===== src/rtl/seq_muldiv_unit_pkg.sv =====
// ---------------------------------------------------------------------------
// seq_muldiv_unit_pkg
//   Shared definitions for the iterative multiply/divide unit:
//   FSM state encoding, operation codes and the default operand width.
// ---------------------------------------------------------------------------
package seq_muldiv_unit_pkg;

  localparam int WIDTH_DEF = 16;

  typedef enum logic [1:0] {
    ST_IDLE = 2'd0,
    ST_RUN  = 2'd1,
    ST_DONE = 2'd2
  } state_t;

  localparam logic OP_MUL = 1'b0;
  localparam logic OP_DIV = 1'b1;

endpackage


===== src/rtl/muldiv_step.sv =====
// ---------------------------------------------------------------------------
// muldiv_step
//   Combinational single iteration of the multiply/divide unit.
//   Ports:
//     i_op    operation select (OP_MUL / OP_DIV)
//     i_acc   current accumulator (2*WIDTH+1 bits)
//               MUL: {upper partial product (WIDTH+1), multiplier bits (WIDTH)}
//               DIV: remainder in [WIDTH:0], upper bits zero
//     i_quo   DIV: dividend bits shifting out / quotient bits shifting in
//     i_a     multiplicand (MUL)
//     i_b     divisor (DIV)
//     o_acc   next accumulator
//     o_quo   next quotient register
// ---------------------------------------------------------------------------
module muldiv_step
  import seq_muldiv_unit_pkg::*;
#(
  parameter int WIDTH = WIDTH_DEF
) (
  input  logic             i_op,
  input  logic [2*WIDTH:0] i_acc,
  input  logic [WIDTH-1:0] i_quo,
  input  logic [WIDTH-1:0] i_a,
  input  logic [WIDTH-1:0] i_b,
  output logic [2*WIDTH:0] o_acc,
  output logic [WIDTH-1:0] o_quo
);

  logic [WIDTH:0]   w_sum;
  logic [WIDTH:0]   w_rem_sh;
  logic [WIDTH+1:0] w_trial;

  always_comb begin
    // MUL: add the multiplicand into the upper half when the current
    // multiplier bit (acc LSB) is set, then shift the whole accumulator right.
    w_sum    = i_acc[2*WIDTH:WIDTH] + (i_acc[0] ? {1'b0, i_a} : {(WIDTH+1){1'b0}});
    // DIV: bring the next dividend MSB into the remainder, then trial subtract.
    // The extra top bit of w_trial is the borrow (negative result).
    w_rem_sh = {i_acc[WIDTH-1:0], i_quo[WIDTH-1]};
    w_trial  = {1'b0, w_rem_sh} - {2'b00, i_b};

    o_acc = i_acc;
    o_quo = i_quo;
    if (i_op == OP_MUL) begin
      o_acc = {1'b0, w_sum, i_acc[WIDTH-1:1]};
    end else if (!w_trial[WIDTH+1]) begin
      o_acc = {{WIDTH{1'b0}}, w_trial[WIDTH:0]};
      o_quo = {i_quo[WIDTH-2:0], 1'b1};
    end else begin
      o_acc = {{WIDTH{1'b0}}, w_rem_sh};
      o_quo = {i_quo[WIDTH-2:0], 1'b0};
    end
  end

endmodule


===== src/rtl/seq_muldiv_unit.sv =====
// ---------------------------------------------------------------------------
// seq_muldiv_unit
//   Iterative unsigned WIDTH x WIDTH multiply / WIDTH / WIDTH divide.
//   One shift-add (MUL) or restoring-subtract (DIV) step per clock.
//
//   state   | meaning
//   --------+-----------------------------------------------------------
//   ST_IDLE | waiting for start; results held
//   ST_RUN  | one step per cycle, WIDTH steps total
//   ST_DONE | done strobe for one cycle; a new start is accepted here
//
//   Ports:
//     i_clk        clock
//     i_rst_n      synchronous active-low reset
//     i_start      operation request (accepted in IDLE or DONE)
//     i_op         0 = MUL, 1 = DIV
//     i_a, i_b     multiplicand/dividend, multiplier/divisor
//     o_busy       high while running
//     o_done       one-cycle completion strobe
//     o_result_lo  MUL: product low half;  DIV: quotient
//     o_result_hi  MUL: product high half; DIV: remainder
//     o_err        divide by zero, held until the next accepted start
// ---------------------------------------------------------------------------
module seq_muldiv_unit
  import seq_muldiv_unit_pkg::*;
#(
  parameter int WIDTH = WIDTH_DEF
) (
  input  logic             i_clk,
  input  logic             i_rst_n,
  input  logic             i_start,
  input  logic             i_op,
  input  logic [WIDTH-1:0] i_a,
  input  logic [WIDTH-1:0] i_b,
  output logic             o_busy,
  output logic             o_done,
  output logic [WIDTH-1:0] o_result_lo,
  output logic [WIDTH-1:0] o_result_hi,
  output logic             o_err
);

  localparam int CNT_W = $clog2(WIDTH) + 1;

  state_t           r_state;
  logic [CNT_W-1:0] r_cnt;
  logic             r_op;
  logic [WIDTH-1:0] r_a;
  logic [WIDTH-1:0] r_b;
  logic [2*WIDTH:0] r_acc;
  logic [WIDTH-1:0] r_quo;
  logic             r_busy;
  logic             r_done;
  logic             r_err;
  logic [WIDTH-1:0] r_result_lo;
  logic [WIDTH-1:0] r_result_hi;

  logic [2*WIDTH:0] w_acc;
  logic [WIDTH-1:0] w_quo;
  logic             w_accept;
  logic             w_div0;
  logic             w_last;

  muldiv_step #(.WIDTH(WIDTH)) u_step (
    .i_op  (r_op),
    .i_acc (r_acc),
    .i_quo (r_quo),
    .i_a   (r_a),
    .i_b   (r_b),
    .o_acc (w_acc),
    .o_quo (w_quo)
  );

  assign w_accept = i_start && ((r_state == ST_IDLE) || (r_state == ST_DONE));
  assign w_div0   = (i_op == OP_DIV) && (i_b == {WIDTH{1'b0}});
  assign w_last   = (r_cnt == CNT_W'(WIDTH - 1));

  always_ff @(posedge i_clk) begin
    if (!i_rst_n) begin
      r_state     <= ST_IDLE;
      r_cnt       <= '0;
      r_op        <= OP_MUL;
      r_a         <= '0;
      r_b         <= '0;
      r_acc       <= '0;
      r_quo       <= '0;
      r_busy      <= 1'b0;
      r_done      <= 1'b0;
      r_err       <= 1'b0;
      r_result_lo <= '0;
      r_result_hi <= '0;
    end else begin
      r_done <= 1'b0;
      if (w_accept) begin
        r_op  <= i_op;
        r_a   <= i_a;
        r_b   <= i_b;
        r_cnt <= '0;
        if (w_div0) begin
          // Divide by zero skips RUN entirely.
          r_state     <= ST_DONE;
          r_busy      <= 1'b0;
          r_done      <= 1'b1;
          r_err       <= 1'b1;
          r_result_lo <= {WIDTH{1'b1}};
          r_result_hi <= i_a;
        end else begin
          r_state <= ST_RUN;
          r_busy  <= 1'b1;
          r_err   <= 1'b0;
          // MUL keeps the multiplier in the low half of the accumulator;
          // DIV starts with a zero remainder and the dividend in r_quo.
          r_acc   <= (i_op == OP_MUL) ? {{(WIDTH+1){1'b0}}, i_b} : '0;
          r_quo   <= (i_op == OP_MUL) ? '0 : i_a;
        end
      end else begin
        case (r_state)
          ST_RUN: begin
            r_acc <= w_acc;
            r_quo <= w_quo;
            r_cnt <= r_cnt + 1'b1;
            if (w_last) begin
              r_state <= ST_DONE;
              r_busy  <= 1'b0;
              r_done  <= 1'b1;
              if (r_op == OP_MUL) begin
                r_result_lo <= w_acc[WIDTH-1:0];
                r_result_hi <= w_acc[2*WIDTH-1:WIDTH];
              end else begin
                r_result_lo <= w_quo;
                r_result_hi <= w_acc[WIDTH-1:0];
              end
            end
          end
          ST_DONE: r_state <= ST_IDLE;
          default: r_state <= ST_IDLE;
        endcase
      end
    end
  end

  assign o_busy      = r_busy;
  assign o_done      = r_done;
  assign o_err       = r_err;
  assign o_result_lo = r_result_lo;
  assign o_result_hi = r_result_hi;

endmodule

===== config.mk =====
export PLATFORM = ihp-sg13g2
export DESIGN_NAME = seq_muldiv_unit
export DESIGN_NICKNAME = d
export VERILOG_FILES = /design/src/rtl/seq_muldiv_unit_pkg.sv /design/src/rtl/muldiv_step.sv /design/src/rtl/seq_muldiv_unit.sv
export SDC_FILE = /design/constraint.sdc
export NUM_CORES = 1
export LEC_CHECK = 0
export BUFFER_PORTS_ARGS = -buffer_cell sg13g2_buf_2
export CELL_PAD_IN_SITES_DETAIL_PLACEMENT = 1
export CELL_PAD_IN_SITES_GLOBAL_PLACEMENT = 2
export CORE_MARGIN = 20
export CORE_UTILIZATION = 42
export CTS_CLUSTER_DIAMETER = 50
export DETAILED_ROUTE_END_ITERATION = 7
export HOLD_SLACK_MARGIN = 0.05
export PLACE_DENSITY = 0.92
export REMOVE_ABC_BUFFERS = 1
export SETUP_SLACK_MARGIN = 0.15
export SLEW_MARGIN = 20
export SYNTH_ARGS = -nofsm -noshare
export SYNTH_HDL_FRONTEND = slang
export SYNTH_SLANG_ARGS = --single-unit

===== constraint.sdc =====
create_clock -name i_clk -period 5.24 [get_ports i_clk]
set_input_delay 0 -clock i_clk [delete_from_list [all_inputs] [get_ports i_clk]]
set_output_delay 0 -clock i_clk [all_outputs]
set_load 0.01 [all_outputs]

==> flow_summary.toml <==
[routing]
post-route-drc-count = 0
routed-via-count = 8005
firstDrtPassIters = 5
via_per_inst = 6.014
wl_metal2_mm = 19.72
finalWirelength_mm = 36.78
wl_metal4_um = 680
drt_iter0_drc = 337
wl_metal3_mm = 16.38
wl_per_cell_um = 27.64
antenna_left = 0

[synthesis]
synth_seq_cells = 123
synth_xor_area_share_pct = 5.405
synthSimpleGateAreaFrac_pct = 24.17
synth_largest_area_cell = "dfrbpq_1"
synth_cells = 1058
synth_compound_area_share_pct = 22.06
avgSynthCellArea_um2 = 13.71
synth_comb_area_leader = "simple AND/OR/NAND/NOR gates"
synth_warnings = 1
synth.distinct_cells = 35
synth.area.mux_share_pct = 0.2502
ys_seq_area_share_pct = 41.55
synth_area_um2 = 14500
synth_top_area_share_pct = 41.55
synthTopCellsByArea = "dfrbpq_1 (42%), a21oi_1 (9.7%), nand2_1 (7.9%), o21ai_1 (5.8%), nor2_1 (5.4%)"

[clock_tree]
root_buffer = "buf_8"
cts_tree = "built"
clk_path_buf_depth = 3
cts_max_level = 5
cts_buffers = 49
clkLatencyLatePin_ns = 0.38
cts_setup_buffers = 0
cts_resized = 0
cts.sinks = 123
clk_pin_slew_worst_paths_ns = 0.02

[timing]
fin_ws_ns = 2.763
drv_fanout = 1
period_minus_slack_ns = 2.477
rsz0062_at_grt = "no"
final_max_slew_viol_count = 0
slew_headroom_pct = 79.28
worst_pin_slew_ns = 0.5195
finalSetupTns_ns = 0
final-setup-viol-count = 0
finClkSkew_ns = 0.02030
final.period_utilization_pct = 47.27
max_freq_mhz = 403.7
finalHoldViolCount = 0

[floorplan]
num_io_pins = 71
nWellTaps = 0
die_h_um = 225.8
core_area_um2 = 33620
die_w_um = 225.8
rows = 48
die_area_um2 = 50990
initial_utilization_pct = 43.14

[final_layout]
seq_area_um2 = 6026
final_common_cell = "nand2_1"
fin_util_pct = 53.50
stdcell_area_um2 = 17980
fillerInstances = 2389
syn_to_final_growth_pct = 24.01
finalNonFillerCells = 1331
drive_gt1_share_pct = 9.617
multi_input_area_um2 = 7526
finalNetCount = 1364
antenna_cells = 0
mostFrequentLayoutCells = "nand2_1 (158), a21oi_1 (155), dfrbpq_1 (123), tiehi (123), nor2_1 (108)"

[grt]
grt_usage_pct = 9.597
overflow = 0
grt_pass1_wl_mm = 57.39
grt_max_degree = 17
grt_pass1_vias = 8537
antenna_found_initial = 0

[setup_path]
worstSetupPathType = "flop to flop"
crit_path_start_kind = "flop"
path_max_fanout = 8
cp-end-kind = "flop"
required_ns = 5.45
arrival_ns = 2.69

[pwr]
p_int_mw = 2.344
p_per_area_nw_per_um2 = 164.9
ir_worst_vdd_mv = 2.356
leakage_nw = 940.4
p_comb_share_pct = 11.4
sw_frac_of_total_pct = 20.93
p_clk_share_pct = 43.3
seqPwrFrac_pct = 45.3
switching_power_uw = 620.8

[run_status]
status = "finished, violations left"
violations = "fanout limit"

[flow_run]
maxCapViolCount = 0

[placement]
dpl.hpwl_mm = 28.66
placed_cell_area_um2 = 15880
pre_cts_slack_ns = 2.816
portBuffers = 70
placed_cells = 1242
place.gp.congestion = 0.4943

[min_path]
min_path_type = "primary input to flop"
power groups by stage:
stage | combinational [mW] | clock (mW) | sequential, mW
final | 0.338 | 1.28 | 1.34
after global routing | 0.376 | 1.34 | 1.35
after CTS | 0.335 | 1.29 | 1.34
after detailed placement | 0.317 | 0 | 1.35
after global placement | 0.312 | 0 | 1.35
after floorplan | 0.211 | 0 | 1.35
cells by family after synthesis:
| logic type | Yosys count |
|---|---|
| compound gates | 323 |
| xor+xnor | 54 |
| buf+inv | 127 |
| flops | 123 |
| mux | 2 |
| other cells | 1 |
| simple gates | 428 |
sequential cells by signal (all words and copies together) (netlist names):
register,cells
r_op,1
o_err,1
r_b,16
r_quo,16
r_cnt,5
r_a,16
r_acc,32
o_result_hi,16
o_result_lo,16
r_state,2
o_done,1
o_busy,1
final cells by class:
type / count / area share, %
clock buffers: 49 / 8.364
inverters: 34 / 1.029
tie cells: 123 / 4.964
multi-input cells: 807 / 41.85
flip-flops and latches: 123 / 33.50
repair buffers: 190 / 10.14
clock inverters: 5 / 0.1513
critical path, stage by stage, from the launching register on:
cell      delay (ns)
dfrbpq_1        0.23
nor2b_1         0.18
nor2_1          0.08
o21ai_1         0.13
a21oi_1         0.09
a221oi_1        0.41
o21ai_1         0.26
a21oi_2         0.20
buf_1           0.23
a21oi_1         0.12
xnor2_1         0.10
nand2_2         0.09
a221oi_1        0.17
per-layer routing:
| metal | up-vias | track usage, % | part of all wire [%] |
|---|---|---|---|
| Metal1 | 4142 | - | - |
| Metal2 | 3732 | 23.76 | 54 |
| Metal3 | 131 | 15.49 | 45 |
| Metal4 | 0 | 0.03436 | 1.8 |
| Metal5 | - | 0 | 0 |
worst paths after layout:
kind	slack (ns)	start	cells past startpoint	end
min reg2reg	0.30	o_result_lo[9]	2	o_result_lo[9]
max	2.76	r_b[6]	12	r_acc[1]
min	0.19	i_b[15]	4	r_b[15]
max reg2reg	2.76	r_b[6]	12	r_acc[1]
Yosys cell counts:
| master | instances |
|---|---|
| buf_1 | 81 |
| nor2b_2 | 1 |
| buf_16 | 1 |
| nor2_1 | 108 |
| or4_1 | 2 |
| and2_1 | 32 |
| or2_1 | 11 |
| buf_8 | 1 |
| a22oi_1 | 32 |
| nand2_2 | 1 |
| tiehi | 1 |
| mux2_1 | 2 |
| nand3b_1 | 8 |
| nand2_1 | 158 |
| and3_1 | 2 |
| inv_1 | 34 |
| nand3_1 | 29 |
| and4_1 | 1 |
| nand2b_2 | 1 |
| xnor2_1 | 36 |
| nor4_1 | 11 |
| or3_1 | 3 |
| nor3_1 | 26 |
| a21oi_1 | 155 |
| dfrbpq_1 | 123 |
| a221oi_1 | 25 |
| o21ai_1 | 93 |
| a21o_1 | 12 |
| a21oi_2 | 6 |
| buf_2 | 8 |
| nor2b_1 | 13 |
| xor2_1 | 18 |
| nand4_1 | 6 |
| nand2b_1 | 15 |
| buf_4 | 2 |
timing repair:
action	CTS	global route
hold endpoints to repair	88	0
hold buffers	35	0
setup endpoints to repair	0	0
stage by stage:
stage               hold WS, ns  power, mW
finish                   0.1867      2.966
global route             0.1493      3.064
CTS                      0.1844      2.966
detailed placement       0.1967      1.669
global placement         0.1888      1.663
floorplan               0.08654      1.557
(Power assumes the default switching activity.)
